### src/rtl/cell_select_decoder.sv
// rtl/cell_select_decoder.sv - registered cell-index to one-hot write-enable decoder with occupancy and turn tracking
module cell_select_decoder #(
  parameter int N_CELLS = 9,
  parameter int SEL_W   = 4
) (
  input  logic               clock,
  input  logic               reset_n,
  input  logic [SEL_W-1:0]   sel,
  input  logic               sel_valid,
  input  logic               clear,
  output logic [N_CELLS-1:0] en,
  output logic               player,
  output logic               accept,
  output logic               reject,
  output logic [N_CELLS-1:0] occupied,
  output logic               turn,
  output logic               full
);

  localparam int SPAN = 2 ** SEL_W;

  typedef enum logic {
    ST_PLAY = 1'b0,
    ST_FULL = 1'b1
  } state_t;

  state_t             state, state_nxt;
  logic [N_CELLS-1:0] occ_nxt, en_nxt, sel_hot, occ_after;
  logic [SPAN-1:0]    occ_ext;
  logic               turn_nxt, player_nxt, accept_nxt, reject_nxt;
  logic               legal;

  // Indices past the last cell read as taken, so one lookup covers both range and occupancy.
  always_comb begin
    occ_ext = '1;
    for (int i = 0; i < N_CELLS; i++) begin
      occ_ext[i] = occupied[i];
    end
  end

  always_comb begin
    for (int i = 0; i < N_CELLS; i++) begin
      sel_hot[i] = (sel == SEL_W'(i));
    end
  end

  assign legal     = ~occ_ext[sel];
  assign occ_after = occupied | sel_hot;
  assign full      = &occupied;

  always_comb begin
    state_nxt  = state;
    occ_nxt    = occupied;
    turn_nxt   = turn;
    player_nxt = player;
    en_nxt     = '0;
    accept_nxt = 1'b0;
    reject_nxt = 1'b0;
    if (clear) begin
      // A request arriving with clear is dropped silently.
      occ_nxt   = '0;
      turn_nxt  = 1'b0;
      state_nxt = ST_PLAY;
    end else if (sel_valid) begin
      if (state == ST_PLAY && legal) begin
        en_nxt     = sel_hot;
        accept_nxt = 1'b1;
        player_nxt = turn;
        occ_nxt    = occ_after;
        turn_nxt   = ~turn;
        if (&occ_after) begin
          state_nxt = ST_FULL;
        end
      end else begin
        reject_nxt = 1'b1;
      end
    end
  end

  always_ff @(posedge clock or negedge reset_n) begin
    if (!reset_n) begin
      state    <= ST_PLAY;
      occupied <= '0;
      turn     <= 1'b0;
      player   <= 1'b0;
      en       <= '0;
      accept   <= 1'b0;
      reject   <= 1'b0;
    end else begin
      state    <= state_nxt;
      occupied <= occ_nxt;
      turn     <= turn_nxt;
      player   <= player_nxt;
      en       <= en_nxt;
      accept   <= accept_nxt;
      reject   <= reject_nxt;
    end
  end

endmodule

### config.mk
export PLATFORM = asap7
export DESIGN_NAME = cell_select_decoder
export DESIGN_NICKNAME = d
export VERILOG_FILES = /design/src/rtl/cell_select_decoder.sv
export SDC_FILE = /design/constraint.sdc
export NUM_CORES = 1
export LEC_CHECK = 0
export BUFFER_PORTS_ARGS = -buffer_cell BUFx2_ASAP7_75t_R
export CAP_MARGIN = 15
export CELL_PAD_IN_SITES_DETAIL_PLACEMENT = 0
export CELL_PAD_IN_SITES_GLOBAL_PLACEMENT = 1
export CORE_ASPECT_RATIO = 0.6
export CORE_MARGIN = 1
export CORE_UTILIZATION = 39
export CORNER = BC
export CTS_CLUSTER_SIZE = 30
export DETAILED_ROUTE_END_ITERATION = 7
export MAX_ROUTING_LAYER = M5
export PLACE_DENSITY = 0.74
export SETUP_SLACK_MARGIN = 10.0
export SYNTH_ARGS = -nofsm -noshare
export SYNTH_HDL_FRONTEND = slang
export SYNTH_SLANG_ARGS = --single-unit
### constraint.sdc
# times in ps, capacitances in fF
create_clock -name clock -period 165 [get_ports clock]
set_clock_uncertainty 10 [all_clocks]
set_input_delay 8.25 -clock clock [delete_from_list [all_inputs] [get_ports clock]]
set_output_delay 8.25 -clock clock [all_outputs]
set_load 10 [all_outputs]
### asap7_excerpts/config.mk
# Excerpt of asap7/config.mk
# A value set with ?= is a default, which the design's own settings replace.
export DONT_USE_CELLS          = *x1p*_ASAP7* *xp*_ASAP7*
export DONT_USE_CELLS          += SDF* ICG*
export IO_PLACER_H             ?= M4
export IO_PLACER_V             ?= M5
export MIN_ROUTING_LAYER       ?= M2
export MIN_CLK_ROUTING_LAYER   ?= M4
export MAX_ROUTING_LAYER       ?= M7
### asap7_excerpts/tech.lef
# Excerpt of asap7/lef/asap7_tech_1x_201209.lef
LAYER M1
  TYPE ROUTING ;
  DIRECTION VERTICAL ;
  PITCH 0.036 ;
  WIDTH 0.018 ;
END M1
LAYER M2
  TYPE ROUTING ;
  DIRECTION HORIZONTAL ;
  WIDTH 0.018 ;
  PITCH 0.045 0.036 ;
END M2
LAYER M3
  TYPE ROUTING ;
  DIRECTION VERTICAL ;
  PITCH 0.036 ;
  WIDTH 0.018 ;
END M3
LAYER M4
  TYPE ROUTING ;
  DIRECTION HORIZONTAL ;
  PITCH 0.048 ;
  WIDTH 0.024 ;
END M4
LAYER M5
  TYPE ROUTING ;
  DIRECTION VERTICAL ;
  PITCH 0.048 ;
  WIDTH 0.024 ;
END M5
LAYER M6
  TYPE ROUTING ;
  DIRECTION HORIZONTAL ;
  PITCH 0.064 ;
  WIDTH 0.032 ;
END M6
LAYER M7
  TYPE ROUTING ;
  DIRECTION VERTICAL ;
  PITCH 0.064 ;
  WIDTH 0.032 ;
  TYPE ROUTING ;
  DIRECTION VERTICAL ;
END M7
# Excerpt of asap7/lef/asap7sc7p5t_28_R_1x_220121a.lef
SITE asap7sc7p5t
  CLASS CORE ;
  SIZE 0.054 BY 0.270 ;
END asap7sc7p5t
### asap7_excerpts/setRC.tcl
# Excerpt of asap7/setRC.tcl
# kohm/um and fF/um, for estimates until the routed wires are extracted.
set_layer_rc -layer M2 -resistance 4.62311E-02 -capacitance 1.84542E-01
set_layer_rc -layer M3 -resistance 3.63251E-02 -capacitance 1.53955E-01
set_layer_rc -layer M4 -resistance 2.03083E-02 -capacitance 1.89434E-01
set_layer_rc -layer M5 -resistance 1.93005E-02 -capacitance 1.71593E-01
set_layer_rc -layer M6 -resistance 1.18619E-02 -capacitance 1.76146E-01
set_layer_rc -layer M7 -resistance 1.25311E-02 -capacitance 1.47030E-01
set_wire_rc -signal -resistance 3.23151E-02 -capacitance 1.73323E-01
set_wire_rc -clock -resistance 5.13971E-02 -capacitance 1.44549E-01
### asap7_excerpts/cells.lib
/* Parts of the Liberty data used for synthesis and timing (excerpt, values as in the source).
   Cells: for some kinds of gate, the type with the most instances after synthesis of run 1. Some
   cells of the worst setup path after layout of run 1 are included. Some of that path's arcs have
   their delay table, with only the index points near the path's slews and loads. The other tables
   are samples, cut to their first index points. Units and nominal conditions, the same in each
   file, are given once. Other cells, attributes and tables are omitted. */
/* asap7/lib/NLDM/asap7sc7p5t_AO_RVT_FF_nldm_211120.lib.gz */
library (asap7sc7p5t_AO_RVT_FF_nldm_211120) {
  delay_model : table_lookup;
  capacitive_load_unit (1,ff);
  leakage_power_unit : "1pW";
  time_unit : "1ps";
  voltage_unit : "1V";
  input_threshold_pct_fall : 50;
  input_threshold_pct_rise : 50;
  nom_temperature : 0;
  nom_voltage : 0.77;
  output_threshold_pct_fall : 50;
  output_threshold_pct_rise : 50;
  slew_lower_threshold_pct_fall : 10;
  slew_lower_threshold_pct_rise : 10;
  slew_upper_threshold_pct_fall : 90;
  slew_upper_threshold_pct_rise : 90;
  operating_conditions (PVT_0P77V_0C) {
    process : 1;
    temperature : 0;
    voltage : 0.77;
  }
  cell (AO21x1_ASAP7_75t_R) {
    area : 0.08748;
    leakage_power () {
      value : 82.0151;
    }
    pin (Y) {
      direction : output;
      function : "(A1 * A2) + (B)";
    }
    pin (A1) {
      direction : input;
      capacitance : 0.620008;
    }
    pin (A2) {
      direction : input;
      capacitance : 0.634173;
    }
    pin (B) {
      direction : input;
      capacitance : 0.634463;
    }
  }
}
/* asap7/lib/NLDM/asap7sc7p5t_INVBUF_RVT_FF_nldm_220122.lib.gz */
library (asap7sc7p5t_INVBUF_RVT_FF_nldm_211120) {
  lu_table_template (delay_template_7x7_x1) {
    variable_1 : input_net_transition;
    variable_2 : total_output_net_capacitance;
  }
  power_lut_template (power_template_7x7_x1) {
    variable_1 : input_transition_time;
    variable_2 : total_output_net_capacitance;
  }
  cell (BUFx6f_ASAP7_75t_R) {
    area : 0.1458;
    pin (Y) {
      direction : output;
      function : "A";
      timing () {
        related_pin : "A";
        timing_sense : positive_unate;
        timing_type : combinational;
        cell_rise (delay_template_7x7_x1) {
          index_1 ("5, 10, 20");
          index_2 ("5.76, 11.52, 23.04");
          values ( \
            "12.8783, 15.8158, 21.211", \
            "14.4453, 17.3573, 22.7503", \
            "17.0001, 19.9247, 25.3504" \
          );
        }
      }
    }
    pin (A) {
      direction : input;
      capacitance : 1.33316;
    }
  }
  cell (INVx1_ASAP7_75t_R) {
    area : 0.04374;
    leakage_power () {
      value : 32.6162;
    }
    pin (Y) {
      direction : output;
      function : "!A";
      timing () {
        related_pin : "A";
        timing_sense : negative_unate;
        timing_type : combinational;
        cell_rise (delay_template_7x7_x1) {
          index_1 ("5, 10, 20");
          index_2 ("0.72, 1.44");
          values ( \
            "5.14806, 7.10554", \
            "6.61307, 8.77241", \
            "8.68634, 11.5546" \
          );
        }
      }
      internal_power () {
        related_pin : "A";
        rise_power (power_template_7x7_x1) {
          index_1 ("5, 10, 20");
          index_2 ("0.72, 1.44");
          values ( \
            "0.156114, 0.160783", \
            "0.150311, 0.153121", \
            "0.152338, 0.153436" \
          );
        }
      }
    }
    pin (A) {
      direction : input;
      capacitance : 0.683716;
    }
  }
}
/* asap7/lib/NLDM/asap7sc7p5t_SIMPLE_RVT_FF_nldm_211120.lib.gz */
library (asap7sc7p5t_SIMPLE_RVT_FF_nldm_250407) {
  lu_table_template (delay_template_7x7) {
    variable_1 : input_net_transition;
    variable_2 : total_output_net_capacitance;
  }
  cell (AND2x2_ASAP7_75t_R) {
    area : 0.08748;
    cell_leakage_power : 91.3895;
    leakage_power () {
      value : 91.3895;
    }
    pin (Y) {
      direction : output;
      function : "(A * B)";
    }
    pin (A) {
      direction : input;
      capacitance : 0.565527;
    }
    pin (B) {
      direction : input;
      capacitance : 0.577011;
    }
  }
  cell (OR4x1_ASAP7_75t_R) {
    area : 0.10206;
    pin (Y) {
      direction : output;
      function : "(A) + (B) + (C) + (D)";
      timing () {
        related_pin : "B";
        timing_sense : positive_unate;
        timing_type : combinational;
        cell_fall (delay_template_7x7) {
          index_1 ("10, 20");
          index_2 ("0.72, 1.44");
          values ( \
            "24.6858, 27.5613", \
            "26.8262, 29.6945" \
          );
        }
      }
    }
    pin (A) {
      direction : input;
      capacitance : 0.65693;
    }
    pin (B) {
      direction : input;
      capacitance : 0.613645;
    }
    pin (C) {
      direction : input;
      capacitance : 0.612334;
    }
    pin (D) {
      direction : input;
      capacitance : 0.630443;
    }
  }
}
/* asap7/lib/NLDM/asap7sc7p5t_SEQ_RVT_FF_nldm_220123.lib */
library (asap7sc7p5t_SEQ_RVT_FF_nldm_220123) {
  lu_table_template (delay_template_7x7) {
    variable_1 : input_net_transition;
    variable_2 : total_output_net_capacitance;
  }
  power_lut_template (passive_power_template_7x1) {
    variable_1 : input_transition_time;
  }
  cell (DFFASRHQNx1_ASAP7_75t_R) {
    area : 0.37908;
    leakage_power () {
      value : 190.671;
    }
    pin (QN) {
      direction : output;
      function : "IQN";
      timing () {
        related_pin : "CLK";
        timing_sense : non_unate;
        timing_type : rising_edge;
        cell_fall (delay_template_7x7) {
          index_1 ("20, 40");
          index_2 ("1.44, 2.88");
          values ( \
            "44.7739, 51.0991", \
            "48.9207, 55.2367" \
          );
        }
      }
    }
    pin (CLK) {
      direction : input;
      capacitance : 0.503152;
      internal_power () {
        when : "(!D * !RESETN * !SETN * !QN)";
        rise_power (passive_power_template_7x1) {
          index_1 ("5, 10, 20");
          values ( \
            "0.3345, 0.32966, 0.324972" \
          );
        }
      }
    }
    pin (D) {
      direction : input;
      capacitance : 0.623429;
    }
    pin (RESETN) {
      direction : input;
      capacitance : 0.802909;
    }
    pin (SETN) {
      direction : input;
      capacitance : 1.16446;
    }
    ff (IQN,IQNN) {
      clear : "!SETN";
      clocked_on : "CLK";
      next_state : "!D";
      preset : "!RESETN";
    }
  }
}
Use of the excerpt's cells after synthesis of run 1

Cells by type:

| cell             | number | area (um2) |
|---|---|---|
| INVx1            | 29     | 1.268 |
| DFFASRHQNx1      | 23     | 8.719 |
| AND2x2           | 13     | 1.137 |
| AO21x1           | 10     | 0.875 |
| OR4x1            | 2      | 0.204 |
| BUFx6f           | 1      | 0.146 |
| other types (23) | 54     | 6.211 |
| total            | 132    | 18.560 |

Slew, load and delay along the final worst setup path of run 1

Loads are pin plus wire capacitance. Wire resistance can move a delay away from a plain table lookup.

Path kind: register -> output
Launch clock arrival: 36.3 ps

Arc by arc:

| cell        | timing arc | transitions  | input wire delay (ps) | input slew (ps) | fanout | load (fF) | cell delay (ps) | output arrival (ps) |
|---|---|---|---|---|---|---|---|---|
| DFFASRHQNx1 | CLK to QN  | rise to fall | 0.0                   | 30.6            | 2      | 2.11      | 49.7            | 86.1 |
| BUFx3       | A to Y     | fall to fall | 0.4                   | 23.5            | 2      | 1.72      | 17.9            | 104.4 |
| OR4x1       | A to Y     | fall to fall | 0.2                   | 6.9             | 1      | 0.95      | 23.0            | 127.5 |
| OR4x1       | B to Y     | fall to fall | 0.1                   | 11.3            | 1      | 0.71      | 24.9            | 152.6 |
| INVx1       | A to Y     | fall to rise | 0.0                   | 9.7             | 1      | 1.41      | 8.5             | 161.1 |
| BUFx6f      | A to Y     | rise to rise | 0.1                   | 11.1            | 1      | 10.16     | 16.5            | 177.7 |

Arrival: 178.7 ps
Required time: 146.8 ps
Setup slack: -31.9 ps

==> results of run 1 <==
[layer usage]
| metal | share of wire (%) | track usage, % | up-vias |
|---|---|---|---|
| M1 | - | - | 594 |
| M2 | 40 | 17.09 | 844 |
| M3 | 42 | 12.89 | 144 |
| M4 | 14 | 3.414 | 18 |
| M5 | 3.7 | 1.645 | 0 |
| M6 | 0 | - | 0 |
| M7 | 0 | - | - |
[per-stage QoR]
stage	utilization (%)	std cells
global route	61.94	259
finish	61.94	259
global placement	52.63	233
floorplan	-	154
detailed placement	52.63	233
CTS	59.63	254
[state kept, by name (all words and copies together) (netlist names)]
signal / flops
en: 9
occupied: 9
accept: 1
player: 1
reject: 1
state: 1
turn: 1
[worst reg2reg max path, stage by stage, from the launching register on]
cell,delay [ps]
DFFASRHQNx1,51
BUFx3,17
AO211x2,22
AO21x2,20
AND3x4,23
AO221x2,24
[layout make-up]
class,instances,area (sq um)
Fill cell,233,17.29
Tap cell,38,1.108
Tie cell,23,1.006
Sequential cell,23,8.719
Inverter,30,1.458
Multi-Input combinational cell,75,8.981
Clock buffer,4,0.4520
Timing Repair Buffer,66,6.415
[power by group]
| group | internal, mW | switching [mW] | leakage [nW] |
|---|---|---|---|
| Clock | 0.0660 | 0.0664 | 0.359 |
| Combinational | 0.0474 | 0.0675 | 15.0 |
| Sequential | 0.127 | 0.00302 | 2.33 |
| Total | 0.241 | 0.137 | 17.7 |
[worst paths after layout]
check	to	slack (ps)	cells past startpoint
max in group asynchronous	occupied[6]$_DFFE_PN0P_	124	4
max reg2reg	turn$_DFFE_PN0P_	-12	5
min	occupied[2]$_DFFE_PN0P_	0.9	4
min in group clock	turn$_DFFE_PN0P_	4	5
max	full	-32	5
min reg2reg	player$_DFFE_PN0P_	42	2
[cell families after synthesis]
kind of cell	after synthesis	share of synthesized area, %
and+or+nand+nor	44	22.94
buffers and inverters	34	9.269
AOI/OAI and AO/OA	30	20.58
DFF	23	46.98
other	1	0.2357
[what timing repair did]
action                                  CTS  global route
endpoints found under the setup margin   23            31
cloned                                    1             0
pin swaps                                14             8
hold endpoints to repair                 37             0
gates resized for setup                  36            17
setup buffers                             4             6
hold buffers                             12             0
[cell usage in the layout, fill, tap and decap left out, types with 7 or more instances in the layout]
cell	instances
AND2x2	10
INVx1	25
DFFASRHQNx1	23
TIEHIx1	23
BUFx2	35
BUFx3	19
BUFx6f	13
AND3x1	8
AND3x4	7
AO21x1	8
==> flow_metrics.env, run 1 <==
export IMPL_clockBufferDepth=2
export IMPL_cts_root_buf="BUFx2"
export IMPL_start_util_pct=40.85
export IMPL_grt_pass1_wl_um=708
export IMPL_via_count=1600
export IMPL_crit_family="flip-flops"
export IMPL_grt_pass1_vias=1442
export IMPL_hp_class="in -> async"
export IMPL_layout_setup_ws_ps=-31.94
export IMPL_synth_most_common_cell="INVx1"
export IMPL_final_max_slew_viol_count=0
export IMPL_critPathBufInv=3
export IMPL_cts_sinks=23
export IMPL_io_pins=31
export IMPL_antenna_left=0
export IMPL_nNetsFinal=230
export IMPL_arrival_ps=179
export IMPL_worstMarginPinSlew_ps=77.01
export IMPL_placed_area_sq_um=23.91
export IMPL_period_needed_ps=196.9
export IMPL_crit_path_top_delay_cell="DFFASRHQNx1"
export IMPL_htree_num_levels=1
export IMPL_maxCapViolCount=0
export IMPL_ys_top_cells_by_area="DFFASRHQNx1 (47%), INVx1 (6.8%), AND2x2 (6.1%)"
export IMPL_grt_util_all_layers_pct=9.365
export IMPL_cp_common_cell="OR4x1"
export IMPL_cpPeakStageDelay_ps=50
export IMPL_route_m3_wl_um=190
export IMPL_synthArstFlopShare_pct=100.0
export IMPL_violations="negative setup slack"
export IMPL_ys_warn_count=1
export IMPL_cp_cell_sequence="BUFx3, OR4x1, OR4x1, INVx1, BUFx6f"
export IMPL_synth_area_per_cell_sq_um=0.1406
export IMPL_powerDensity_nw_per_um2=13420
export IMPL_period_share_pct=119.4
export IMPL_setup_worst_path_start_class="flip-flop"
export IMPL_synth_seq_cells=23
export IMPL_synth_common_cells="INVx1 (29), DFFASRHQNx1 (23), AND2x2 (13), AND3x1 (10), AO21x1 (10)"
export IMPL_startpoint="occupied[5]$_DFFE_PN0P_"
export IMPL_routedLengthm2_um=180
export IMPL_synth_top_area_share_pct=46.98
export IMPL_vdd_ir_drop_max_uv=4360
export IMPL_crit_type="reg -> out"
export IMPL_dpl_hpwl_um=331.8
export IMPL_grt_overflow=0
export IMPL_core_area_sq_um=45.43
export IMPL_port_buffers=30
export IMPL_clk_latency_ps=37
export IMPL_ys_seq_area_share_pct=46.98
export IMPL_setup_worst_path_end_class="output port"
export IMPL_drtIter0Drc=22
export IMPL_tritoncts="done"
export IMPL_cp_required_ps=147
export IMPL_tns_ps=-114.8
export IMPL_place_congestion=0.5986
export IMPL_cts_buffers=3
export IMPL_viasPerCell=6.178
export IMPL_path_max_fanout=2
export IMPL_antenna_cells=0
export IMPL_finalPower_mw=0.3775
export IMPL_dr_pass1_iters=2
export IMPL_hold_viol_final=0
export IMPL_pre_cts_ws_ps=-2.103
export IMPL_finalInstanceArea_sq_um=28.14
export IMPL_synth_cell_types=29
export IMPL_rows=19
export IMPL_drive_above_1_share_pct=51.13
export IMPL_fmax_mhz=5078
export IMPL_postSynth_topFlopCell="DFFASRHQNx1"
export IMPL_netlist_instances=132
export IMPL_status="finished with violations"
export IMPL_timing_hold_ws_ps=0.9278
export IMPL_die_w_um=10.91
export IMPL_wl_m4_um=65
export IMPL_area_growth_pct=51.61
export IMPL_post_route_drc_count=0
export IMPL_reg2reg_from="occupied[0]$_DFFE_PN0P_"
export IMPL_setup_viol=15
export IMPL_wl_per_cell_um=1.753
export IMPL_syn_area_sq_um=18.56
export IMPL_die_area_sq_um=80.09
export IMPL_die_h_um=7.344
export IMPL_p_leak_nw=17.69
export IMPL_relSlewSlack_pct=75.94
export IMPL_drt_wl_total_um=454
export IMPL_grt_max_degree=24
export IMPL_rsz0062_at_grt="true"
export IMPL_post_synth_top_area_cell="DFFASRHQNx1"
export IMPL_clk_pin_slew_ps=31
(Power assumes the default switching activity.)
==> inputs of run 2 (changes only) <==
--- a/config.mk
+++ b/config.mk
@@ -11,12 +11,12 @@
 export CELL_PAD_IN_SITES_GLOBAL_PLACEMENT = 1
 export CORE_ASPECT_RATIO = 0.6
 export CORE_MARGIN = 1
-export CORE_UTILIZATION = 39
+export CORE_UTILIZATION = 43
 export CORNER = BC
 export CTS_CLUSTER_SIZE = 30
 export DETAILED_ROUTE_END_ITERATION = 7
 export MAX_ROUTING_LAYER = M5
-export PLACE_DENSITY = 0.74
+export PLACE_DENSITY = 0.77
 export SETUP_SLACK_MARGIN = 10.0
 export SYNTH_ARGS = -nofsm -noshare
 export SYNTH_HDL_FRONTEND = slang
==> constraint.sdc (replaced) <==
# times in ps, capacitances in fF
create_clock -name clock -period 220 [get_ports clock]
set_clock_uncertainty 10 [all_clocks]
set_input_delay 11 -clock clock [delete_from_list [all_inputs] [get_ports clock]]
set_output_delay 11 -clock clock [all_outputs]
set_load 10 [all_outputs]
==> flow_metrics.env, run 2 (synthesized netlist as in run 1, its figures left out) <==
export IMPL_status="complete, no violations"
export IMPL_pre_cts_ws_ps=36.53
export IMPL_cts_sinks=23
export IMPL_p_leak_nw=12.01
export IMPL_wl_m4_um=55
export IMPL_routedLengthm2_um=169
export IMPL_drtIter0Drc=62
export IMPL_cts_root_buf="BUFx2"
export IMPL_place_congestion=0.5999
export IMPL_rsz0062_at_grt="false"
export IMPL_port_buffers=30
export IMPL_setup_worst_path_end_class="output port"
export IMPL_tritoncts="done"
export IMPL_antenna_left=0
export IMPL_die_w_um=10.48
export IMPL_rows=18
export IMPL_via_count=1472
export IMPL_largestRegisters="en x9, occupied x9"
export IMPL_die_area_sq_um=74.30
export IMPL_clockBufferDepth=2
export IMPL_io_pins=31
export IMPL_grt_util_all_layers_pct=9.266
export IMPL_final_common_cell="BUFx2"
export IMPL_start_util_pct=45.33
export IMPL_worstMarginPinSlew_ps=76.22
export IMPL_clk_latency_ps=37
export IMPL_layout_setup_ws_ps=18.64
export IMPL_cp_required_ps=199
export IMPL_dr_pass1_iters=3
export IMPL_setup_worst_path_start_class="flip-flop"
export IMPL_arrival_ps=180
export IMPL_wl_per_cell_um=1.733
export IMPL_grt_pass1_vias=1293
export IMPL_final_cell_mix="BUFx2 (46), INVx1 (29), DFFASRHQNx1 (23), TIEHIx1 (23), AND2x2 (13)"
export IMPL_cts_buffers=3
export IMPL_grt_overflow=0
export IMPL_tns_ps=0
export IMPL_grt_max_degree=24
export IMPL_fmax_mhz=4966
export IMPL_vdd_ir_drop_max_uv=2842
export IMPL_post_route_drc_count=0
export IMPL_htree_num_levels=1
export IMPL_nNetsFinal=209
export IMPL_die_h_um=7.089
export IMPL_path_max_fanout=3
export IMPL_drive_above_1_share_pct=41.50
export IMPL_hold_viol_final=0
export IMPL_final_max_slew_viol_count=0
export IMPL_dpl_hpwl_um=309.9
export IMPL_viasPerCell=6.237
export IMPL_period_needed_ps=201.4
export IMPL_core_area_sq_um=40.94
export IMPL_powerDensity_nw_per_um2=11200
export IMPL_maxCapViolCount=0
export IMPL_period_share_pct=91.53
export IMPL_hp_class="in -> reg"
export IMPL_area_growth_pct=29.46
export IMPL_grt_pass1_wl_um=657
export IMPL_relSlewSlack_pct=76.18
export IMPL_final_util_pct=58.69
export IMPL_drt_wl_total_um=409
export IMPL_route_m3_wl_um=164
export IMPL_antenna_cells=0
export IMPL_setup_viol=0
export IMPL_clk_pin_slew_ps=30
export IMPL_crit_type="reg -> out"
-- run 2: cell count changes in the layout (fill, tap and decap cells not counted), moves of 3 or more --
cell	delta
BUFx3	-16
AND3x4	-5
AND2x2	+3
BUFx6f	-13
INVx3	-3
INVx1	+4
AND2x4	-3
BUFx2	+11
-- run 2: metrics by stage --
stage | hold WS, ps | total power [mW] | area (sq um) | std cells
4_1_cts | 0.03024 | 0.2695 | 23.85 | 234
5_1_grt | 1.009 | 0.2766 | 24.03 | 236
2_1_floorplan | -15.90 | 0.1520 | 19.52 | 154
3_3_place_gp | 12.99 | 0.1655 | 22.45 | 217
6_report | 0.9600 | 0.2691 | 24.03 | 236
3_5_place_dp | 13.91 | 0.1659 | 22.45 | 217
-- run 2: worst max-delay path, cell delays in order (launching register included) --
cell and delay, ps:
DFFASRHQNx1 55, OR4x1 29, OR4x1 26, INVx1 6, BUFx2 25
-- run 2: per-layer routing --
layer  vias to the layer above  track usage [%]  part of all wire, %
M1                         550                -                    -
M2                         778            18.46                   41
M3                         124            11.55                   40
M4                          20            2.609                   13
M5                           0            2.587                  4.9
M6                           0                -                    0
M7                           -                -                    0
-- run 2: final cells by class --
class                           instances  area, sq um
Fill cell                             218        16.91
Multi-Input combinational cell         74        8.077
Tie cell                               23        1.006
Inverter                               30        1.327
Tap cell                               36        1.050
Sequential cell                        23        8.719
Clock buffer                            4       0.4520
Timing Repair Buffer                   46        3.397
-- run 2: final timing paths --
| path | startpoint | end | slack (ps) | depth (start not counted) |
|---|---|---|---|---|
| max | occupied[4]$_DFFE_PN0P_ | full | 19 | 4 |
| min | sel[0] | occupied[3]$_DFFE_PN0P_ | 1 | 3 |
| max reg2reg | occupied[8]$_DFFE_PN0P_ | en[3]$_DFF_PN0_ | 31 | 7 |
| min reg2reg | player$_DFFE_PN0P_ | player$_DFFE_PN0P_ | 40 | 2 |
| max in group asynchronous | reset_n | en[8]$_DFF_PN0_ | 177 | 4 |
| min in group asynchronous | reset_n | en[3]$_DFF_PN0_ | 2 | 4 |
-- run 2: timing repair --
action	4_1_cts	5_1_grt
endpoints found under the hold margin	31	0
setup endpoints to repair	0	1
hold buffers	13	0
setup buffers	0	2
resized for setup	0	0
-- run 2: report_power, final --
part	switching [mW]	total [mW]	internal, mW
Sequential	0.00259	0.0980	0.0954
Clock	0.0512	0.101	0.0496
Combinational	0.0454	0.0703	0.0249
==> inputs of run 3 (changes only) <==
--- a/config.mk
+++ b/config.mk
@@ -11,12 +11,12 @@
 export CELL_PAD_IN_SITES_GLOBAL_PLACEMENT = 1
 export CORE_ASPECT_RATIO = 0.6
 export CORE_MARGIN = 1
-export CORE_UTILIZATION = 43
+export CORE_UTILIZATION = 39
 export CORNER = BC
 export CTS_CLUSTER_SIZE = 30
 export DETAILED_ROUTE_END_ITERATION = 7
 export MAX_ROUTING_LAYER = M5
-export PLACE_DENSITY = 0.77
+export PLACE_DENSITY = 0.74
 export SETUP_SLACK_MARGIN = 10.0
 export SYNTH_ARGS = -nofsm -noshare
 export SYNTH_HDL_FRONTEND = slang
==> constraint.sdc (replaced) <==
# times in ps, capacitances in fF
create_clock -name clock -period 180 [get_ports clock]
set_clock_uncertainty 10 [all_clocks]
set_input_delay 9 -clock clock [delete_from_list [all_inputs] [get_ports clock]]
set_output_delay 9 -clock clock [all_outputs]
set_load 10 [all_outputs]
==> flow_metrics.env, run 3 (synthesized netlist as in run 1, its figures left out) <==
export IMPL_worstMarginPinSlew_ps=83.54
export IMPL_cp_common_cell="OR4x1"
export IMPL_viasPerCell=6.048
export IMPL_area_growth_pct=41.17
export IMPL_start_util_pct=40.85
export IMPL_reg2reg_from="occupied[8]$_DFFE_PN0P_"
export IMPL_grt_pass1_vias=1384
export IMPL_crit_family="simple AND/OR/NAND/NOR gates"
export IMPL_rrSetupSlack_ps=-0.7
export IMPL_layout_setup_ws_ps=-7.191
export IMPL_finalPower_mw=0.3375
export IMPL_grt_overflow=0
export IMPL_grt_max_degree=24
export IMPL_hold_viol_final=3
export IMPL_via_count=1518
export IMPL_io_pins=31
export IMPL_grt_pass1_wl_um=677
export IMPL_status="finished with violations"
export IMPL_grt_util_all_layers_pct=8.860
export IMPL_period_share_pct=104.0
export IMPL_cp_cell_sequence="OR4x1, OR4x1, INVx1, BUFx6f"
export IMPL_clockBufferDepth=2
export IMPL_arrival_ps=168
export IMPL_path_max_fanout=3
export IMPL_post_route_drc_count=0
export IMPL_hp_class="in -> async"
export IMPL_die_h_um=7.344
export IMPL_dr_pass1_iters=4
export IMPL_drtIter0Drc=19
export IMPL_crit_path_top_delay_cell="DFFASRHQNx1"
export IMPL_critPathBufInv=2
export IMPL_rsz0062_at_grt="true"
export IMPL_fmax_mhz=5342
export IMPL_relSlewSlack_pct=73.89
export IMPL_rows=19
export IMPL_clk_latency_ps=37
export IMPL_maxCapViolCount=0
export IMPL_cts_root_buf="BUFx2"
export IMPL_period_needed_ps=187.2
export IMPL_fin_cells=251
export IMPL_regToRegEndpoint="turn$_DFFE_PN0P_"
export IMPL_clk_pin_slew_ps=31
export IMPL_final_max_slew_viol_count=0
export IMPL_dpl_hpwl_um=317.1
export IMPL_timing_hold_ws_ps=-1.686
export IMPL_cpPeakStageDelay_ps=52
export IMPL_antenna_cells=0
export IMPL_nNetsFinal=222
export IMPL_core_area_sq_um=45.43
export IMPL_setup_viol=3
export IMPL_violations="negative hold slack, negative setup slack"
export IMPL_die_area_sq_um=80.09
export IMPL_setup_worst_path_end_class="output port"
export IMPL_p_leak_nw=14.68
export IMPL_worst_r2r_cell_count=6
export IMPL_cts_sinks=23
export IMPL_powerDensity_nw_per_um2=12880
export IMPL_antenna_left=0
export IMPL_largestRegisters="en x9, occupied x9"
export IMPL_final_common_cell="BUFx2"
export IMPL_final_cell_mix="BUFx2 (40), INVx1 (27), DFFASRHQNx1 (23), TIEHIx1 (23), BUFx3 (18)"
export IMPL_cts_buffers=3
export IMPL_tritoncts="done"
export IMPL_wl_per_cell_um=1.693
export IMPL_drt_wl_total_um=425
export IMPL_setup_worst_path_start_class="flip-flop"
export IMPL_die_w_um=10.91
export IMPL_crit_type="reg -> out"
export IMPL_dp_cells=227
export IMPL_place_congestion=0.5888
export IMPL_port_buffers=30
export IMPL_htree_num_levels=1
export IMPL_drive_above_1_share_pct=47.89
export IMPL_cp_required_ps=161
export IMPL_vdd_ir_drop_max_uv=3709
==> run 3: worst reg2reg max path: cells and delay by family (launching register included) <==
| family | cells | stage delay, ps |
|---|---|---|
| and+or+nand+nor | 2 | 49 |
| DFF | 1 | 48 |
| AOI/OAI and AO/OA | 2 | 37 |
| buffers and inverters | 2 | 23 |
==> run 3: repair_timing <==
| item | 4_1_cts | 5_1_grt |
|---|---|---|
| resized for setup | 10 | 11 |
| hold buffers | 11 | 0 |
| setup buffers | 6 | 2 |
| pin swaps | 8 | 9 |
| endpoints found under the hold margin | 39 | 0 |
| gates cloned | 1 | 0 |
| setup endpoints to repair | 6 | 18 |
==> run 3: layer usage <==
layer	wire length (um)	global-route usage [%]
M2	188	16.06
M3	180	12.34
M4	41	3.018
M5	15	1.702
M6	0	-
M7	0	-
==> run 3: cell type report <==
type	instances	area, sq um
Inverter	30	1.385
Multi-Input combinational cell	75	8.821
Timing Repair Buffer	58	4.709
Fill cell	249	19.23
Sequential cell	23	8.719
Tie cell	23	1.006
Clock buffer	4	0.4520
Tap cell	38	1.108
==> run 3: per-stage QoR <==
stage | utilization (%) | setup WS [ps] | area [sq um] | TNS, ps
global placement | 51.28 | 8.370 | 23.30 | 0
detailed placement | 51.28 | 5.735 | 23.30 | 0
CTS | 55.91 | -7.308 | 25.40 | -7.308
finish | 57.67 | -7.191 | 26.20 | -8.139
global route | 57.67 | -12.07 | 26.20 | -27.16
floorplan | - | -4.619 | 19.55 | -4.619
==> run 3: worst max-delay path by stage <==
| stage | start | endpoint | slack, ps | cells past startpoint |
|---|---|---|---|---|
| global route | occupied[3]$_DFFE_PN0P_ | full | -12 | 5 |
| finish | occupied[5]$_DFFE_PN0P_ | full | -7 | 4 |
| floorplan | occupied[8]$_DFFE_PN0P_ | turn$_DFFE_PN0P_ | -5 | 5 |
| global placement | occupied[5]$_DFFE_PN0P_ | turn$_DFFE_PN0P_ | 8 | 5 |
| detailed placement | occupied[8]$_DFFE_PN0P_ | turn$_DFFE_PN0P_ | 6 | 5 |
| CTS | occupied[5]$_DFFE_PN0P_ | full | -7 | 4 |
==> run 3: report_power, final <==
group | internal, mW | leakage [nW] | switching, mW | total [mW]
Clock | 0.0607 | 0.359 | 0.0613 | 0.122
Combinational | 0.0371 | 12.0 | 0.0590 | 0.0961
Sequential | 0.117 | 2.33 | 0.00283 | 0.119
Total | 0.214 | 14.7 | 0.123 | 0.337
